==> src/rtl/fifo_pkg.sv <==
// Shared definitions for fifo_level: occupancy-width helper and error-flag bit positions.
package fifo_pkg;

  localparam int unsigned ERR_OVF = 0;
  localparam int unsigned ERR_UDF = 1;
  localparam int unsigned ERR_W   = 2;

  // One extra bit so a completely full FIFO (count == depth) is representable.
  function automatic int unsigned cnt_width(input int unsigned depth);
    return $clog2(depth) + 1;
  endfunction

endpackage

==> src/rtl/fifo_level_ram.sv <==
// Simple dual-port storage for fifo_level: synchronous write, combinational read.
module fifo_level_ram #(
  parameter int unsigned DEPTH = 32,
  parameter int unsigned WIDTH = 32,
  parameter int unsigned AW    = $clog2(DEPTH)
) (
  input  logic             i_clk,
  input  logic             i_we,
  input  logic [AW-1:0]    i_waddr,
  input  logic [WIDTH-1:0] i_wdata,
  input  logic [AW-1:0]    i_raddr,
  output logic [WIDTH-1:0] o_rdata
);

  logic [WIDTH-1:0] r_mem [DEPTH];

  always_ff @(posedge i_clk) begin
    if (i_we) begin
      r_mem[i_waddr] <= i_wdata;
    end
  end

  assign o_rdata = r_mem[i_raddr];

endmodule

==> src/rtl/fifo_level.sv <==
// Synchronous FIFO with occupancy count, almost-full/empty thresholds and sticky error flags.
// Define FIFO_LEVEL_FWFT_EN for first-word-fall-through reads; default is registered reads.
module fifo_level
  import fifo_pkg::*;
#(
  parameter int unsigned FIFO_DEPTH = 32,
  parameter int unsigned FIFO_WIDTH = 32,
  parameter int unsigned CNT_W      = cnt_width(FIFO_DEPTH)
) (
  input  logic                  clk,
  input  logic                  resetn,
  input  logic [FIFO_WIDTH-1:0] wrdata,
  input  logic                  wren,
  input  logic                  rden,
  output logic [FIFO_WIDTH-1:0] rddata,
  output logic                  rddata_vld,
  input  logic [CNT_W-1:0]      afull_thresh,
  input  logic [CNT_W-1:0]      aempty_thresh,
  output logic [CNT_W-1:0]      count,
  output logic                  full,
  output logic                  empty,
  output logic                  almost_full,
  output logic                  almost_empty,
  output logic                  overflow,
  output logic                  underflow,
  input  logic                  clr_err
);

  localparam int unsigned AW = $clog2(FIFO_DEPTH);

  logic [AW-1:0]         r_wptr, r_rptr;
  logic [CNT_W-1:0]      r_count;
  logic [ERR_W-1:0]      r_err, w_err_d;
  logic                  w_full, w_empty, w_wr_acc, w_rd_acc;
  logic [FIFO_WIDTH-1:0] w_ram_rdata;

  assign w_full   = (r_count == CNT_W'(FIFO_DEPTH));
  assign w_empty  = (r_count == '0);
  // Gating on the registered flags alone gives read priority when full, write when empty.
  assign w_wr_acc = wren & ~w_full;
  assign w_rd_acc = rden & ~w_empty;

  always_comb begin
    w_err_d          = r_err;
    // A new error wins over a same-cycle clear.
    w_err_d[ERR_OVF] = (wren & w_full) | (r_err[ERR_OVF] & ~clr_err);
    w_err_d[ERR_UDF] = (rden & w_empty) | (r_err[ERR_UDF] & ~clr_err);
  end

  always_ff @(posedge clk) begin
    if (!resetn) begin
      r_wptr  <= '0;
      r_rptr  <= '0;
      r_count <= '0;
      r_err   <= '0;
    end else begin
      r_err <= w_err_d;
      if (w_wr_acc) r_wptr <= r_wptr + 1'b1;
      if (w_rd_acc) r_rptr <= r_rptr + 1'b1;
      case ({w_wr_acc, w_rd_acc})
        2'b10:   r_count <= r_count + CNT_W'(1);
        2'b01:   r_count <= r_count - CNT_W'(1);
        default: r_count <= r_count;
      endcase
    end
  end

  fifo_level_ram #(
    .DEPTH (FIFO_DEPTH),
    .WIDTH (FIFO_WIDTH),
    .AW    (AW)
  ) u_ram (
    .i_clk   (clk),
    .i_we    (w_wr_acc),
    .i_waddr (r_wptr),
    .i_wdata (wrdata),
    .i_raddr (r_rptr),
    .o_rdata (w_ram_rdata)
  );

`ifdef FIFO_LEVEL_FWFT_EN
  assign rddata     = w_ram_rdata;
  assign rddata_vld = ~w_empty;
`else
  logic [FIFO_WIDTH-1:0] r_rddata;
  logic                  r_rddata_vld;

  always_ff @(posedge clk) begin
    if (!resetn) begin
      r_rddata     <= '0;
      r_rddata_vld <= 1'b0;
    end else begin
      r_rddata_vld <= w_rd_acc;
      if (w_rd_acc) r_rddata <= w_ram_rdata;
    end
  end

  assign rddata     = r_rddata;
  assign rddata_vld = r_rddata_vld;
`endif

  assign count        = r_count;
  assign full         = w_full;
  assign empty        = w_empty;
  assign almost_full  = (r_count >= afull_thresh);
  assign almost_empty = (r_count <= aempty_thresh);
  assign overflow     = r_err[ERR_OVF];
  assign underflow    = r_err[ERR_UDF];

endmodule

==> config.mk <==
export PLATFORM = asap7
export DESIGN_NAME = fifo_level
export DESIGN_NICKNAME = d
export VERILOG_FILES = /design/src/rtl/fifo_pkg.sv /design/src/rtl/fifo_level_ram.sv /design/src/rtl/fifo_level.sv
export SDC_FILE = /design/constraint.sdc
export NUM_CORES = 1
export LEC_CHECK = 0
export BUFFER_PORTS_ARGS = -buffer_cell BUFx2_ASAP7_75t_R
export CAP_MARGIN = 25
export CORE_UTILIZATION = 45
export CORNER = TC
export CTS_CLUSTER_DIAMETER = 50
export DETAILED_ROUTE_END_ITERATION = 16
export GPL_TIMING_DRIVEN = 0
export PLACE_DENSITY = 0.72
export SETUP_SLACK_MARGIN = 15.0
export SLEW_MARGIN = 20
export SYNTH_ARGS = -nofsm -noshare
export SYNTH_HDL_FRONTEND = slang
export SYNTH_HIERARCHICAL = 1
export SYNTH_MINIMUM_KEEP_SIZE = 0
export SYNTH_SLANG_ARGS = --single-unit
==> constraint.sdc <==
# times in ps, capacitances in fF
create_clock -name clk -period 405 [get_ports clk]
set_input_delay 40.5 -clock clk [delete_from_list [all_inputs] [get_ports clk]]
set_output_delay 40.5 -clock clk [all_outputs]
set_load 0.5 [all_outputs]
==> asap7_excerpts/config.mk <==
# Some lines of asap7/config.mk
# A value set with ?= is a default, which the design's own settings replace.
export DONT_USE_CELLS          = *x1p*_ASAP7* *xp*_ASAP7*
export DONT_USE_CELLS          += SDF* ICG*
export IO_PLACER_H             ?= M4
export IO_PLACER_V             ?= M5
export PLACE_DENSITY ?= 0.60
export MIN_ROUTING_LAYER       ?= M2
export MIN_CLK_ROUTING_LAYER   ?= M4
export MAX_ROUTING_LAYER       ?= M7
==> asap7_excerpts/tech.lef <==
# Some lines of asap7/lef/asap7_tech_1x_201209.lef
LAYER M2
  TYPE ROUTING ;
  DIRECTION HORIZONTAL ;
  WIDTH 0.018 ;
  PITCH 0.045 0.036 ;
END M2
LAYER M3
  TYPE ROUTING ;
  DIRECTION VERTICAL ;
  PITCH 0.036 ;
  WIDTH 0.018 ;
END M3
LAYER M4
  TYPE ROUTING ;
  DIRECTION HORIZONTAL ;
  PITCH 0.048 ;
  WIDTH 0.024 ;
END M4
LAYER M5
  TYPE ROUTING ;
  DIRECTION VERTICAL ;
  PITCH 0.048 ;
  WIDTH 0.024 ;
END M5
LAYER M6
  TYPE ROUTING ;
  DIRECTION HORIZONTAL ;
  PITCH 0.064 ;
  WIDTH 0.032 ;
END M6
LAYER M7
  TYPE ROUTING ;
  DIRECTION VERTICAL ;
  PITCH 0.064 ;
  WIDTH 0.032 ;
  TYPE ROUTING ;
  DIRECTION VERTICAL ;
END M7
# Some lines of asap7/lef/asap7sc7p5t_28_R_1x_220121a.lef
SITE asap7sc7p5t
  CLASS CORE ;
  SIZE 0.054 BY 0.270 ;
END asap7sc7p5t
==> asap7_excerpts/setRC.tcl <==
# Some lines of asap7/setRC.tcl
# kohm/um and fF/um, for estimates until the routed wires are extracted.
set_layer_rc -layer M2 -resistance 4.62311E-02 -capacitance 1.84542E-01
set_layer_rc -layer M3 -resistance 3.63251E-02 -capacitance 1.53955E-01
set_layer_rc -layer M4 -resistance 2.03083E-02 -capacitance 1.89434E-01
set_layer_rc -layer M5 -resistance 1.93005E-02 -capacitance 1.71593E-01
set_layer_rc -layer M6 -resistance 1.18619E-02 -capacitance 1.76146E-01
set_layer_rc -layer M7 -resistance 1.25311E-02 -capacitance 1.47030E-01
set_wire_rc -signal -resistance 3.23151E-02 -capacitance 1.73323E-01
set_wire_rc -clock -resistance 5.13971E-02 -capacitance 1.44549E-01
==> asap7_excerpts/cells.lib <==
/* An excerpt, not the whole library; the values are those that the flow read. Cells: for some kinds
   of gate, the type with the most total area after synthesis of the first run. It also covers part
   of the worst setup path after layout of the first run. Delay tables are given for some arcs of
   that path. Where several tables fit an arc's edges, the slowest sets its delay; tables that set
   no delay on this path are left out. The other tables are samples, cut to their first index
   points. Units and nominal conditions, the same in each file, are given once. Other cells,
   attributes and tables are omitted. */
/* asap7/lib/NLDM/asap7sc7p5t_AO_RVT_TT_nldm_211120.lib.gz */
library (asap7sc7p5t_AO_RVT_TT_nldm_211120) {
  delay_model : table_lookup;
  capacitive_load_unit (1,ff);
  leakage_power_unit : "1pW";
  time_unit : "1ps";
  voltage_unit : "1V";
  nom_temperature : 25;
  nom_voltage : 0.7;
  operating_conditions (PVT_0P7V_25C) {
    process : 1;
    temperature : 25;
    voltage : 0.7;
  }
  lu_table_template (delay_template_7x7_x1) {
    variable_1 : input_net_transition;
    variable_2 : total_output_net_capacitance;
  }
  cell (AO21x1_ASAP7_75t_R) {
    area : 0.08748;
    leakage_power () {
      value : 121.333;
    }
    pin (Y) {
      direction : output;
      function : "(A1 * A2) + (B)";
    }
    pin (A1) {
      direction : input;
      capacitance : 0.556025;
      rise_capacitance : 0.556025;
      fall_capacitance : 0.547479;
    }
    pin (A2) {
      direction : input;
      capacitance : 0.57002;
      rise_capacitance : 0.57002;
      fall_capacitance : 0.56961;
    }
    pin (B) {
      direction : input;
      capacitance : 0.570737;
      rise_capacitance : 0.56451;
      fall_capacitance : 0.570737;
    }
  }
  cell (AO33x2_ASAP7_75t_R) {
    area : 0.1458;
    pin (Y) {
      direction : output;
      function : "(A1 * A2 * A3) + (B1 * B2 * B3)";
      timing () {
        related_pin : "A1";
        timing_sense : positive_unate;
        timing_type : combinational;
        when : "(A2 * A3 * B1 * B2 * !B3)";
        cell_fall (delay_template_7x7_x1) {
          index_1 ("5, 10, 20, 40, 80, 160, 320");
          index_2 ("1.44, 2.88, 5.76, 11.52, 23.04, 46.08, 92.16");
          values ( \
            "38.785, 42.9768, 49.5953, 60.5598, 80.2926, 118.123, 193.111", \
            "40.1815, 44.3612, 50.9836, 62.001, 81.7285, 119.57, 194.548", \
            "42.709, 46.8742, 53.5114, 64.5501, 84.2867, 122.119, 197.102", \
            "47.6878, 51.8698, 58.5072, 69.5291, 89.2636, 127.099, 202.089", \
            "57.0969, 61.3902, 68.1633, 79.2444, 99.0314, 136.845, 211.84", \
            "70.9868, 75.5704, 82.6396, 94.0715, 114.058, 152.102, 227.102", \
            "91.6514, 96.729, 104.313, 116.525, 137.047, 175.148, 250.277" \
          );
        }
      }
    }
    pin (A1) {
      direction : input;
      capacitance : 0.492687;
      rise_capacitance : 0.487809;
      fall_capacitance : 0.492687;
    }
    pin (A2) {
      direction : input;
      capacitance : 0.428966;
      rise_capacitance : 0.428966;
      fall_capacitance : 0.426029;
    }
    pin (A3) {
      direction : input;
      capacitance : 0.462165;
      rise_capacitance : 0.462165;
      fall_capacitance : 0.45874;
    }
    pin (B1) {
      direction : input;
      capacitance : 0.525446;
      rise_capacitance : 0.525077;
      fall_capacitance : 0.525446;
    }
    pin (B2) {
      direction : input;
      capacitance : 0.467888;
      rise_capacitance : 0.467888;
      fall_capacitance : 0.460805;
    }
    pin (B3) {
      direction : input;
      capacitance : 0.489034;
      rise_capacitance : 0.489034;
      fall_capacitance : 0.481269;
    }
  }
}
/* asap7/lib/NLDM/asap7sc7p5t_INVBUF_RVT_TT_nldm_220122.lib.gz */
library (asap7sc7p5t_INVBUF_RVT_TT_nldm_211120) {
  lu_table_template (delay_template_7x7_x1) {
    variable_1 : input_net_transition;
    variable_2 : total_output_net_capacitance;
  }
  cell (BUFx4f_ASAP7_75t_R) {
    area : 0.11664;
    pin (Y) {
      direction : output;
      function : "A";
      timing () {
        related_pin : "A";
        timing_sense : positive_unate;
        timing_type : combinational;
        cell_fall (delay_template_7x7_x1) {
          index_1 ("5, 10, 20, 40, 80, 160, 320");
          index_2 ("2.88, 5.76, 11.52, 23.04, 46.08, 92.16, 184.32");
          values ( \
            "17.5583, 20.5875, 25.786, 35.4786, 54.4053, 92.0389, 167.31", \
            "19.3682, 22.2991, 27.5197, 37.2111, 56.1482, 93.8248, 169.025", \
            "22.941, 25.9408, 31.1485, 40.7929, 59.7147, 97.3682, 172.606", \
            "29.1482, 32.2832, 37.5894, 47.3104, 66.2207, 103.872, 179.093", \
            "37.6572, 41.0096, 46.4767, 56.3074, 75.2479, 112.885, 188.077", \
            "49.3272, 53.0293, 58.8719, 68.9032, 87.8997, 125.603, 200.791", \
            "65.1714, 69.4228, 75.8664, 86.4103, 105.288, 142.726, 217.684" \
          );
        }
      }
    }
    pin (A) {
      direction : input;
      capacitance : 1.00419;
      rise_capacitance : 1.00419;
      fall_capacitance : 1.00375;
    }
  }
}
/* asap7/lib/NLDM/asap7sc7p5t_OA_RVT_TT_nldm_211120.lib.gz */
library (asap7sc7p5t_OA_RVT_TT_nldm_211120) {
  lu_table_template (delay_template_7x7_x1) {
    variable_1 : input_net_transition;
    variable_2 : total_output_net_capacitance;
  }
  cell (OA21x2_ASAP7_75t_R) {
    area : 0.10206;
    pin (Y) {
      direction : output;
      function : "(A1 * B) + (A2 * B)";
      timing () {
        related_pin : "A1";
        timing_sense : positive_unate;
        timing_type : combinational;
        cell_fall (delay_template_7x7_x1) {
          index_1 ("5, 10, 20, 40, 80, 160, 320");
          index_2 ("1.44, 2.88, 5.76, 11.52, 23.04, 46.08, 92.16");
          values ( \
            "23.8591, 27.3456, 33.0815, 43.1277, 62.1637, 99.7438, 174.61", \
            "25.1168, 28.5936, 34.3381, 44.4101, 63.4601, 101.034, 175.903", \
            "27.6404, 31.1131, 36.8611, 46.9376, 66.0017, 103.549, 178.44", \
            "32.2388, 35.7356, 41.5246, 51.5884, 70.4543, 108.009, 182.874", \
            "39.1001, 42.8197, 48.804, 59.0562, 78.017, 115.582, 190.418", \
            "49.133, 53.105, 59.41, 69.9982, 89.3092, 126.96, 201.885", \
            "63.2581, 67.6833, 74.4906, 85.5832, 104.962, 142.539, 217.486" \
          );
        }
      }
    }
    pin (A1) {
      direction : input;
      capacitance : 0.554684;
      rise_capacitance : 0.547145;
      fall_capacitance : 0.554684;
    }
    pin (A2) {
      direction : input;
      capacitance : 0.584891;
      rise_capacitance : 0.583924;
      fall_capacitance : 0.584891;
    }
    pin (B) {
      direction : input;
      capacitance : 0.572654;
      rise_capacitance : 0.572654;
      fall_capacitance : 0.565111;
    }
  }
}
/* asap7/lib/NLDM/asap7sc7p5t_SEQ_RVT_TT_nldm_220123.lib */
library (asap7sc7p5t_SEQ_RVT_TT_nldm_220123) {
  power_lut_template (passive_power_template_7x1) {
    variable_1 : input_transition_time;
  }
  cell (DFFHQNx1_ASAP7_75t_R) {
    area : 0.2916;
    leakage_power () {
      value : 229.737;
    }
    pin (QN) {
      direction : output;
      function : "IQN";
    }
    pin (CLK) {
      direction : input;
      capacitance : 0.474736;
      rise_capacitance : 0.474467;
      fall_capacitance : 0.474736;
      internal_power () {
        when : "(!D * !QN)";
        fall_power (passive_power_template_7x1) {
          index_1 ("5, 10, 20");
          values ( \
            "0.573837, 0.570405, 0.564506" \
          );
        }
      }
    }
    pin (D) {
      direction : input;
      capacitance : 0.558822;
      rise_capacitance : 0.558822;
      fall_capacitance : 0.555706;
    }
    ff (IQN,IQNN) {
      clocked_on : "CLK";
      next_state : "!D";
    }
  }
}
/* asap7/lib/NLDM/asap7sc7p5t_SIMPLE_RVT_TT_nldm_211120.lib.gz */
library (asap7sc7p5t_SIMPLE_RVT_TT_nldm_211120) {
  cell (NAND2x1_ASAP7_75t_R) {
    area : 0.08748;
    leakage_power () {
      value : 91.2355;
    }
    pin (Y) {
      direction : output;
      function : "(!A) + (!B)";
    }
    pin (A) {
      direction : input;
      capacitance : 0.990183;
      rise_capacitance : 0.990183;
      fall_capacitance : 0.953971;
    }
    pin (B) {
      direction : input;
      capacitance : 0.990331;
      rise_capacitance : 0.988843;
      fall_capacitance : 0.990331;
    }
  }
}
-- Yosys cells after proc, flatten, opt, wreduce, memory -nomap -nowiden
Memories as Yosys holds them, arrays and structs flattened. A register that Yosys moved wholly into a read port is not among the register bits.
Index checks and enable logic that the tools add are counted.
- register bits: 19
- bits in writable memories: 1024
- input bits: 49
- output and inout bits: 45
- word-level logic and storage cells: 32
- memories kept: 1
- memory list (name ; words ; width ; rd ports ; clocked after memory_dff ; write ports ; line ; text):
    u_ram.r_mem ; 32 ; 32 ; 1 ; 1 ; 1 ; fifo_level_ram.sv:15 ; logic [WIDTH-1:0] r_mem [DEPTH];
- add/sub/neg operators: 4
- magnitude comparators: 2
- equality and inequality tests: 3
- multiplexer cells: 3
- bitwise logic cells: 11
- reductions and logical operators: 3
- operator list (cell ; count):
    $pmux W6 S2 ; 1
    $add A5 B1 Y5 const B ; 2
    $add A6 B1 Y6 const B ; 1
    $and A1 B1 Y1 ; 6
    $eq A6 B6 Y1 const B ; 1
    $ge A6 B6 Y1 ; 1
    $le A6 B6 Y1 ; 1
    $logic_not A6 Y1 ; 1
    $sub A6 B1 Y6 const B ; 1
    $not A1 Y1 ; 3
    $eq A2 B1 Y1 const B ; 1
    $eq A2 B2 Y1 const B ; 1
    $mux W1 ; 2
    $or A1 B1 Y1 ; 2
    $reduce_bool A2 Y1 ; 1
    $logic_not A1 Y1 ; 1

-- Depth between registers and ports, before layout
Gate-level depths: netlist of the first run.
- depth after elaboration: 5
- mapped depth: 12
- mapped depth without buffers: 9

-- Hierarchy
The synthesis of the first run kept the hierarchy.
- by module, submodules not included (module ; times used ; cells an instance ; area an instance (µm²) ; sequential area each (µm²)):
    fifo_level_ram ; 1 ; 5220 ; 672.809 ; 298.598
    fifo_level ; 1 ; 284 ; 35.546 ; 14.872

-- Worst setup path before layout of the first run
OpenSTA, ideal clock, no wires.
- path type: register to register
- from: reg r_count[1] (netlist: count[1])
- to: reg r_count[4] (netlist: count[4])
- setup time: 17.7 ps
- data arrival time: 360.8 ps
- data required time: 387.3 ps
- setup slack: 26.5 ps
- cell stages (with the launch flop): 11
- buffers on the path: 2
- clock period less this slack: 378.5 ps
- cell sequence: DFFHQNx1 AND5x2 AOI21x1 BUFx2 BUFx2 NAND2x1 INVx1 FAx1 AND5x1 OA211x2 OR3x1
- cells in the longest elaborated chain, start to end: 5
- elaborated cells on any way between the ends: 12
- classes of those cells: 2 x add/sub; 3 x eq/ne; 1 x mux; 4 x bitwise; 2 x reduce/logical
- RTL lines (what ; line ; text):
    from (decl) ; fifo_level.sv:32 ; logic [CNT_W-1:0] r_count;
    from (signal assigned) ; fifo_level.sv:61 ; 2'b10: r_count <= r_count + CNT_W'(1);
    from (signal assigned) ; fifo_level.sv:62 ; 2'b01: r_count <= r_count - CNT_W'(1);
    from (signal assigned) ; fifo_level.sv:63 ; default: r_count <= r_count;
    $eq A6 B6 Y1 or $logic_not A6 Y1 (tied branches) ; fifo_level.sv:37, fifo_level.sv:38 ;
    $not A1 Y1, on equally long branches ; fifo_level.sv:40, fifo_level.sv:41 ;
    $and A1 B1 Y1, on equally long branches ; fifo_level.sv:40, fifo_level.sv:41 ;
    $eq A2 B1 Y1 or $eq A2 B2 Y1 (tied branches) ; fifo_level.sv:60 ; case ({w_wr_acc, w_rd_acc})
    $pmux W6 S2 or $reduce_bool A2 Y1 (tied branches) ; n/a ;
Parallel ways exist; a longest one is shown, timed or not.
A chain may end at the register's enable or synchronous reset.

-- Cells and area after synthesis of the first run, for the excerpt's cell types
- cells by type (cell ; count ; area (µm²)):
    DFFHQNx1 ; 1075 ; 313.470
    NAND2x1 ; 1006 ; 88.005
    AO21x1 ; 950 ; 83.106
    OA21x2 ; 268 ; 27.352
    AO33x2 ; 177 ; 25.807
    BUFx4f ; 11 ; 1.283
    other types (32) ; 2017 ; 169.332
    total ; 5504 ; 708.355

-- Cell delays on the worst setup path of the routed design of the first run
Loads are pin plus wire capacitance. Wire resistance can move a delay away from a plain table lookup.
- path type: register to register
- launch clock arrival: 112.5 ps
- arcs (cell ; arc ; transitions ; input wire delay (ps) ; input slew (ps) ; output load (fF) ; cell delay (ps) ; output arrival (ps)):
    DFFHQNx1 ; CLK to QN ; rise to rise ; 0.0 ; 17.3 ; 2.02 ; 59.0 ; 171.5
    INVx2 ; A to Y ; rise to fall ; 0.2 ; 30.2 ; 7.51 ; 22.5 ; 194.2
    AND2x2 ; B to Y ; fall to fall ; 2.9 ; 35.1 ; 3.35 ; 33.0 ; 230.1
    BUFx4f ; A to Y ; fall to fall ; 0.7 ; 17.4 ; 13.91 ; 30.4 ; 261.2
    BUFx2 ; A to Y ; fall to fall ; 4.8 ; 33.7 ; 9.37 ; 41.4 ; 307.4
    AO33x2 ; A1 to Y ; fall to fall ; 2.9 ; 40.1 ; 1.56 ; 48.0 ; 358.3
    OA21x2 ; A1 to Y ; fall to fall ; 0.2 ; 15.8 ; 4.53 ; 32.3 ; 390.8
    OR4x1 ; A to Y ; fall to fall ; 2.6 ; 25.0 ; 4.47 ; 51.9 ; 445.3
    OR2x2 ; B to Y ; fall to fall ; 2.6 ; 43.1 ; 0.65 ; 32.0 ; 479.9
    OA211x2 ; B to Y ; fall to fall ; 0.1 ; 9.5 ; 0.61 ; 34.3 ; 514.3
- data arrival time: 514.3 ps
- data required time: 508.1 ps
- setup slack: -6.2 ps

==> results.md, run 1 <==
* Clock sinks at 1075
* Max Cap Viol at 0
* RSZ-0062 raised after global routing: true
* Core Box Area at 1560 sq um
* Share of layout cells above drive strength 1 at 27.6%
* Die Wd at 41.7 microns
* M3 wire len at 10600 microns
* CTS buffer count at 56
* Largest net degree at the start of global routing at 26
* Wire per inst at 3.68 microns
* Slowest Stage Delay on Critical Path at 59 ps
* Worst hold path type: in -> reg
* Critical Path Slowest Stage Cell: DFFHQNx1
* Iteration-0 DRC Markers at 1530
* DRT Wirelength at 22900 microns
* Violated checks: negative setup slack
* Number of global-route vias before repair at 44.8k
* Vias/cell at 8.72
* M4 routed WL at 4050 microns
* Commonest non-fill, non-tap cell in the layout: DFFHQNx1
* Min Tclk post-route at 411 ps
* Outcome: finished with violations
* Fmax achieved at 2430 MHz
* Peak supply drop at 4.34 mV
* First-pass GRT wire length at 30700 microns
* Vias post-DR at 54.2k
* Final Hold Slack at 6.29 ps
* ANT nets after route at 0
* Slew @ Worst Pin at 127 ps
* CTS Root Buffer Type: BUFx8
* Commonest cells after routing, fill and taps aside: DFFHQNx1, NAND2x1, AO21x1
* CP bufs+invs at 3
* Pleak at 0.792 uW
* Post-Syn Area at 708 sq um
* Final nets at 5850
* Final Setup Violations at 8
* Area delta synth->final at 10.5%
* M2 Routed Length at 7550 microns
* Slew Limit Fails at 0
* Reg clk slew, reported paths at 18 ps
* Global route overflow at 0
* Yosys cell types at 38
* Seq/Total Area, Yosys at 44.3%
* CP required at 508 ps
* IO Count at 94
* Critical path launch point type: flop
* Final hold viol count at 0
* Initial Util at 45.3%
* Setup TNS at -24.5 ps
* Worst-Skew Late Latency at 118 ps
* Final core occ at 50.1%
* Synth warn at 33
* Crit path max fanout at 10
* Post-route DRC at 0
* Final WS setup at -6.17 ps
* Die height at 41.7 microns
* Rows at 146
* FF+latch count, synth at 1075
* Slew headroom at 60.2%
* Placer Congestion at 0.676
* Die ar. at 1740 sq um
* CP arrival at 514 ps
* Critical Path End Type: flop
* Clock Path Buffers at 3
* Final HPWL DP at 16600 microns
* Max H-tree Level at 2
* Critical path type: reg -> reg
* Drt pass-1 iters at 5
* Gate Count Post-Synth at 5504
* Critical path cell sequence: INVx2, AND2x2, BUFx4f, BUFx2, AO33x2, OA21x2, OR4x1, OR2x2, OA211x2
* Tcrit/Tclk final at 102%
* Worst path top cell family by delay: simple AND/OR/NAND/NOR gates
* Post-Layout Cell Count at 6213
* Syn_area_per_cell at 0.129 sq um
* P per Cell Area at 11100 nW/um^2
* PortBufs at 92
* # placed instances at 5962
* Syn_nets at 5554
* Total GRT Usage at 15.0%
* CTS tree: done
* ANT cells at 0
* Setup Skew at 13.1 ps
sequential cells by signal (all words and copies together), names as in the netlist:
| register | cells |
|---|---|
| rddata | 32 |
| rddata_vld | 1 |
| r_rptr | 5 |
| r_wptr | 5 |
| u_ram/r_mem | 1024 |
| r_err | 2 |
| count | 6 |
worst min-delay path: stages:
cell	delay [ps]
BUFx2	15
BUFx2	26
AND3x1	26
AO21x1	21
routing by layer:
metal  vias to the layer above  GRT usage [%]  share of wire (%)
M3                        5024           29.7                 46
M6                           0          0.308               0.36
M2                       29678           33.7                 33
M4                         473           7.15                 18
M7                           -              0                  0
M1                       18961              -                  -
M5                          37           2.73                2.7
where the power goes:
| part | switching (uW) | internal [uW] |
|---|---|---|
| clock network | 1140 | 1350 |
| registers | 201 | 3590 |
| logic | 1270 | 1110 |
| total | 2620 | 6060 |
final timing paths:
path | from | depth (start not counted) | slack [ps] | end
worst max-delay path | r_rptr[2] | 9 | -6 | rddata[4]
worst min-delay path | wrdata[0] | 4 | 6 | u_ram/r_mem[20][0]
worst max register to register | r_rptr[2] | 9 | -6 | rddata[4]
worst min register to register | u_ram/r_mem[13][8] | 2 | 65 | u_ram/r_mem[13][8]
area by class of cell:
cell class                 instances  area, sq um
fill                            7606          780
clock buffer                      95         25.7
tap                              366         10.7
timing repair buffer             238         20.2
clock inverter                    10        0.933
inverter                         223         10.0
sequential                      1075          313
multi-input combinational       3676          345
buffer                           530         56.1
repair_timing:
action / CTS / global route
resized for setup: 393 / 132
gates cloned: 7 / 5
setup buffers: 21 / 13
endpoints found under the hold margin: 940 / 0
endpoints found under the setup margin: 1061 / 470
pin swaps: 22 / 36
hold buffers: 100 / 0
cell families (layout without fill, tap and decap cells):
group	after synthesis	count (layout)	share of synthesized area, %
XOR/XNOR	6	6	0.136
adder cells (fa/ha/maj)	4	4	0.0844
AND/OR/NAND/NOR	2104	2104	26.2
AO/OA/AOI/OAI	1562	1562	22.1
flip-flops	1075	1075	44.3
buffers and inverters	753	1096	7.25
stage by stage:
step / power (uW) / area [sq um] / setup WS, ps
finish: 8680 / 782 / -6.17
global route: 8790 / 782 / -11.5
CTS: 8550 / 775 / -1.05
detailed placement: 5970 / 726 / -70.0
global placement: 5960 / 726 / -66.5
floorplan: 5410 / 708 / 26.5
synth_stat cells (all sizes together):
cell type	n	area share, %
DFFHQN	1075	44
NAND2	1006	12
AO21	950	12
NOR2	775	9.6
BUF	530	5.9
OA21	268	3.9
INV	223	1.4
AO33	177	3.6
OA211	146	2.4
AND3	129	1.6
AND2	55	0.68
OR4	51	0.73
OR2	42	0.52
OR3	22	0.27
AND4	16	0.23
AOI22	9	0.19
XNOR2	6	0.14
AND5	3	0.074
AOI21	3	0.049
MAJ	3	0.056
NOR3	3	0.068
AO32	2	0.033
AOI211	2	0.049
OR5	2	0.033
AO221	1	0.021
AO22	1	0.019
FA	1	0.029
OA222	1	0.025
OA22	1	0.021
OAI21	1	0.016
No activity file was read; power rests on OpenSTA's default activity.
==> inputs of run 2 (changes only) <==
--- a/config.mk
+++ b/config.mk
@@ -7,6 +7,7 @@
 export LEC_CHECK = 0
 export BUFFER_PORTS_ARGS = -buffer_cell BUFx2_ASAP7_75t_R
 export CAP_MARGIN = 25
+export CORE_MARGIN = 0.5
 export CORE_UTILIZATION = 45
 export CORNER = TC
 export CTS_CLUSTER_DIAMETER = 50
==> run 2 against run 1 <==
The run still ends with negative setup slack unresolved. Via count barely moved. Setup slack improved by 2.3 ps. Worst hold slack better by 0.54 ps. Maximum frequency increased by 0.56%. Sequential share of layout area is 0.20 points higher. Sequential power is essentially flat. First-iteration DRC count rose by 5.1%. Register-to-register slack gained 2 ps. Critical path type unchanged.
==> results.md, run 2 (synthesized netlist as in run 1, its figures left out) <==
* Worst path top cell family by delay: compound AO/OA/AOI/OAI gates
* Final HPWL DP at 16500 microns (-0.54%)
* Final nets at 5835 (-0.26%)
* Critical path type: reg -> reg
* CTS tree: done
* Tcrit/Tclk final at 101% (-0.57 points)
* Final Setup Violations at 10 (+2)
* Reg clk slew, reported paths at 25 ps (+8 ps)
* Slew @ Worst Pin at 119 ps (-8.24 ps)
* RSZ-0062 raised after global routing: true
* Die height at 40.7 microns (-2.4%)
* Die ar. at 1650 sq um (-4.7%)
* Setup slack, reg-to-reg at -4 ps (+2 ps)
* Biggest register: u_ram/r_mem
* Initial Util at 45.4% (+0.062 points)
* Post-route DRC at 0 (unchanged)
* Global route overflow at 0 (unchanged)
* CTS buffer count at 56 (unchanged)
* Slowest Stage Delay on Critical Path at 63 ps (+4 ps)
* Slew Limit Fails at 0 (unchanged)
* Iteration-0 DRC Markers at 1608 (+5.1%)
* CTS Root Buffer Type: BUFx8
* Min Tclk post-route at 409 ps (-2.31 ps)
* Fmax achieved at 2450 MHz (+0.56%)
* ANT cells at 0 (unchanged)
* Commonest non-fill, non-tap cell in the layout: DFFHQNx1
* First-pass GRT wire length at 30700 microns (-0.18%)
* Die Wd at 40.7 microns (-2.4%)
* Max reg flops at 1024 (unchanged)
* Placer Congestion at 0.675 (-0.21%)
* Critical Path End Type: flop
* CP arrival at 516 ps (about the same)
* Rows at 146 (unchanged)
* Clock sinks at 1075 (unchanged)
* Max H-tree Level at 2 (unchanged)
* Share of layout cells above drive strength 1 at 27.2% (-0.41 points)
* Max Cap Viol at 0 (unchanged)
* Drt pass-1 iters at 5 (unchanged)
* Most used cell, CP: BUFx6f
* Area delta synth->final at 9.91%
* Vias/cell at 8.75 (+0.31%)
* Core Box Area at 1560 sq um (-0.14%)
* P per Cell Area at 11000 nW/um^2 (-0.55%)
* ANT nets after route at 0 (unchanged)
* Critical path cell sequence: INVx2, BUFx6f, AND2x4, BUFx12f, BUFx6f, AO33x2, OA21x2, OR4x1, OR2x2, OA211x2
* Worst-Skew Late Latency at 119 ps (about the same)
* Worst hold path type: in -> reg
* DRT Wirelength at 22800 microns (-0.34%)
* Final hold viol count at 0 (unchanged)
* Peak supply drop at 4.45 mV (+2.6%)
* Critical path launch point type: flop
* Pleak at 0.783 uW (-1.0%)
* Setup TNS at -15.7 ps (+8.75 ps)
* CP required at 512 ps (+4 ps)
* Slew headroom at 62.8% (+2.6 points)
* Violated checks: negative setup slack
* Critical Path Slowest Stage Cell: DFFHQNx1
* Largest net degree at the start of global routing at 25 (-3.8%)
* Wire per inst at 3.68 microns (about the same)
* Total GRT Usage at 15.8% (+0.84 points)
* Vias post-DR at 54.2k (+0.020%)
* Setup Skew at 14.6 ps (+1.49 ps)
* Clock Path Buffers at 3 (unchanged)
* Final Power at 8590 uW (-1.0%)
* Final WS setup at -3.86 ps (+2.31 ps)
* CP bufs+invs at 4 (+1)
* Commonest cells after routing, fill and taps aside: DFFHQNx1, NAND2x1, AO21x1
* IO Count at 94 (unchanged)
* Crit path max fanout at 7 (-3)
* PortBufs at 92 (unchanged)
* Outcome: finished with violations
* Number of global-route vias before repair at 45.1k (+0.71%)
## run 2: changes by cell type in the layout (fill, tap and decap cells not counted), sizes merged
cell,before,now
INV,233,228
BUF,863,850
## run 2: metal layers
layer / vias up / wire [microns] / track usage [%] / part of all wire (%)
M1: 18928 / - / - / -
M2: 29706 / 7410 / 35.3 / 33
M3: 5053 / 10600 / 31.6 / 46
M4: 469 / 4160 / 7.89 / 18
M5: 26 / 592 / 2.71 / 2.6
M6: 2 / 43 / 0.110 / 0.19
M7: - / 0 / 0 / 0
## run 2: repair_timing
action                                  4_1_cts  5_1_grt
gates cloned                                  7        2
endpoints found under the hold margin       881        0
endpoints found under the setup margin     1061      586
resized for setup                           339      140
pin swaps                                    25       17
hold buffers                                 90        0
setup buffers                                20       12
## run 2: cell type report
class | instances | area, sq um
clock buffers | 97 | 25.6
repair buffers | 223 | 18.3
clock inverters | 5 | 0.452
well taps | 366 | 10.7
inverters | 223 | 10.0
flip-flops and latches | 1075 | 313
fillers | 7643 | 782
plain buffers | 530 | 55.4
multi-input cells | 3676 | 345
## run 2: worst paths after layout
check,cells past startpoint,startpoint,to
setup / recovery,10,r_rptr[2],rddata[1]
hold reg to reg,2,u_ram/r_mem[21][9],u_ram/r_mem[21][9]
hold / removal,4,wrdata[6],u_ram/r_mem[19][6]
setup reg to reg,10,r_rptr[2],rddata[1]
## run 2: metrics by stage
| step | instance area [sq um] | utilization, % | hold slack, ps | worst slack, ps | cells |
|---|---|---|---|---|---|
| finish | 779 | 49.9 | 6.83 | -3.86 | 6195 |
| global route | 779 | 49.9 | 3.31 | -8.58 | 6195 |
| global placement | 726 | 46.5 | 65.0 | -68.0 | 5962 |
| CTS | 771 | 49.4 | 0.294 | -0.0493 | 6181 |
| detailed placement | 726 | 46.5 | 64.9 | -69.9 | 5962 |
| floorplan | 708 | - | 59.0 | 26.5 | 5504 |
## run 2: worst register-to-register path, stage delays in order (launching register included)
cell and delay [ps]:
DFFHQNx1 63, INVx2 24, BUFx6f 28, AND2x4 26, BUFx12f 22, BUFx6f 45, AO33x2 44, OA21x2 31
OR4x1 52, OR2x2 34, OA211x2 35
## run 2: where the power goes
part	internal, uW	switching (uW)	total [uW]
logic	1080	1260	2330
clock network	1330	1120	2460
registers	3590	201	3800
==> inputs of run 3 (changes only) <==
--- a/config.mk
+++ b/config.mk
@@ -6,7 +6,7 @@
 export NUM_CORES = 1
 export LEC_CHECK = 0
 export BUFFER_PORTS_ARGS = -buffer_cell BUFx2_ASAP7_75t_R
-export CAP_MARGIN = 25
+export CAP_MARGIN = 5
 export CORE_MARGIN = 0.5
 export CORE_UTILIZATION = 45
 export CORNER = TC
@@ -14,6 +14,7 @@
 export DETAILED_ROUTE_END_ITERATION = 16
 export GPL_TIMING_DRIVEN = 0
 export PLACE_DENSITY = 0.72
+export RECOVER_POWER = 50
 export SETUP_SLACK_MARGIN = 15.0
 export SLEW_MARGIN = 20
 export SYNTH_ARGS = -nofsm -noshare
==> run 3 against run 2 <==
Sequential cell count stayed put. Clock power hardly changed. The flow still finishes with violations (negative setup slack). Core utilization is 0.13 points lower. Cell area is 0.25% lower. First-iteration DRC count is 0.62% lower. Largest cell class unchanged. Sequential power hardly changed. Power is 0.14% lower. Combinational power hardly changed. Critical path depth stayed put. Register-to-register slack hardly changed.
==> results.md, run 3 (synthesized netlist as in run 1, its figures left out) <==
* Slew headroom at 63.6% (+0.83 points)
* CTS tree: done
* P per Cell Area at 11000 nW/um^2 (+0.11%)
* Register Area at 313 sq um (unchanged)
* Post-Layout Cell Count at 6195 (unchanged)
* Critical path type: reg -> reg
* M4 routed WL at 4200 microns (+0.79%)
* Final Hold Slack at 5.57 ps (-1.26 ps)
* Violated checks: negative setup slack
* Rows at 146 (unchanged)
* Biggest register: u_ram/r_mem
* ANT nets after route at 0 (unchanged)
* Worst hold path type: in -> reg
* Slew Limit Fails at 0 (unchanged)
* Fmax achieved at 2440 MHz (-0.35%)
* Die Wd at 40.7 microns (unchanged)
* Largest net degree at the start of global routing at 25 (unchanged)
* Die ar. at 1650 sq um (unchanged)
* Final Power at 8570 uW (-0.14%)
* Total GRT Usage at 15.8% (unchanged)
* Final hold viol count at 0 (unchanged)
* Critical path launch point type: flop
* CP required at 497 ps (-15 ps)
* Worst-Skew Late Latency at 118 ps (about the same)
* Post-route DRC at 0 (unchanged)
* Layout fillers at 7677 (+0.44%)
* Clock sinks at 1075 (unchanged)
* Slew @ Worst Pin at 116 ps (-2.66 ps)
* Pleak at 0.777 uW (-0.80%)
* # placed instances at 5962 (unchanged)
* First-pass GRT wire length at 30700 microns (unchanged)
* Final WS setup at -5.28 ps (-1.42 ps)
* DRT Wirelength at 22800 microns (about the same)
* Final nets at 5835 (unchanged)
* Iteration-0 DRC Markers at 1598 (-0.62%)
* Outcome: finished with violations
* Global route overflow at 0 (unchanged)
* M2 Routed Length at 7360 microns (-0.66%)
* Setup Skew at 14.0 ps (-0.606 ps)
* Initial Util at 45.4% (unchanged)
* PortBufs at 92 (unchanged)
* Crit path max fanout at 10 (+3)
* Max H-tree Level at 2 (unchanged)
* Critical Path End Type: flop
* Peak supply drop at 4.47 mV (+0.32%)
* Commonest non-fill, non-tap cell in the layout: DFFHQNx1
* Placer Congestion at 0.675 (unchanged)
* Tcrit/Tclk final at 101% (+0.35 points)
* Area delta synth->final at 9.63%
* CP arrival at 503 ps (-13 ps)
* Final Setup Violations at 49 (+39)
* Die height at 40.7 microns (unchanged)
* Commonest cells after routing, fill and taps aside: DFFHQNx1, NAND2x1, AO21x1
* Area of the multi-input gates at 344 sq um (about the same)
* M3 wire len at 10600 microns (-0.11%)
* ANT cells at 0 (unchanged)
* Reg clk slew, reported paths at 20 ps (-5 ps)
* Max Cap Viol at 0 (unchanged)
* Number of global-route vias before repair at 45.1k (unchanged)
* Setup Slack @ Placement at -69.9 ps (unchanged)
* IO Count at 94 (unchanged)
* Drt pass-1 iters at 4 (-1)
* Core Box Area at 1560 sq um (unchanged)
* Post-place instance area at 726 sq um (unchanged)
* CTS buffer count at 56 (unchanged)
* Final HPWL DP at 16500 microns (unchanged)
* Wire per inst at 3.68 microns (about the same)
* Min Tclk post-route at 410 ps (+1.42 ps)
* Vias/cell at 8.71 (-0.39%)
* Finished Cell Area at 777 sq um (-0.25%)
* Vias post-DR at 54.0k (-0.39%)
* RSZ-0062 raised after global routing: true
* Share of layout cells above drive strength 1 at 27.2% (-0.034 points)
* CTS Root Buffer Type: BUFx8
* Clock Path Buffers at 3 (unchanged)
* Max reg flops at 1024 (unchanged)
## run 3: metal layers
metal,global-route usage [%],share of wire (%),vias to the layer above
M2,35.3,32,29526
M4,7.89,18,506
M3,31.6,46,4984
M1,-,-,18928
M6,0.110,0.21,0
M7,0,0,-
M5,2.71,2.7,29
## run 3: what timing repair did
item,CTS,global route
gates resized for setup,339,140
gates cloned,7,2
pin swaps,25,17
endpoints found under the hold margin,881,0
setup buffers,20,12
hold buffers,90,0
endpoints found under the setup margin,1061,586
## run 3: report_power, final
group	switching (uW)	internal, uW
Clock	1130	1330
Sequential	199	3590
Combinational	1260	1070
## run 3: worst paths after layout
kind,start,end,slack (ps),cells past startpoint
worst min-delay path,wrdata[6],u_ram/r_mem[20][6],6,5
worst max-delay path,count[0],u_ram/r_mem[26][28],-5,10
worst max register to register,count[0],u_ram/r_mem[26][28],-5,10
worst min register to register,u_ram/r_mem[13][3],u_ram/r_mem[13][3],66,2
## run 3: layout make-up
cell class | instances | area share (%)
Multi-Input combinational cell | 3676 | 44.3
Tap cell | 366 | 1.37
Buffer | 530 | 6.93
Timing Repair Buffer | 223 | 2.33
Sequential cell | 1075 | 40.4
Clock inverter | 5 | 0.0582
Clock buffer | 97 | 3.30
Inverter | 223 | 1.29
## run 3: worst max-delay path, cell delays in order (launching register included)
cell and delay (ps):
DFFHQNx2 60, AND5x1 48, AO21x1 23, BUFx2 37, INVx5 20, AND3x4 37, AND2x2 27, BUFx2 37
BUFx2 51, NOR2x1 16, AO21x1 18
## run 3: through the flow
stage / util, % / setup TNS [ps]
final: 49.8 / -102
after global routing: 49.8 / -819
after CTS: 49.4 / -0.0493
after detailed placement: 46.5 / -20962
after global placement: 46.5 / -18347
after floorplan: - / 0
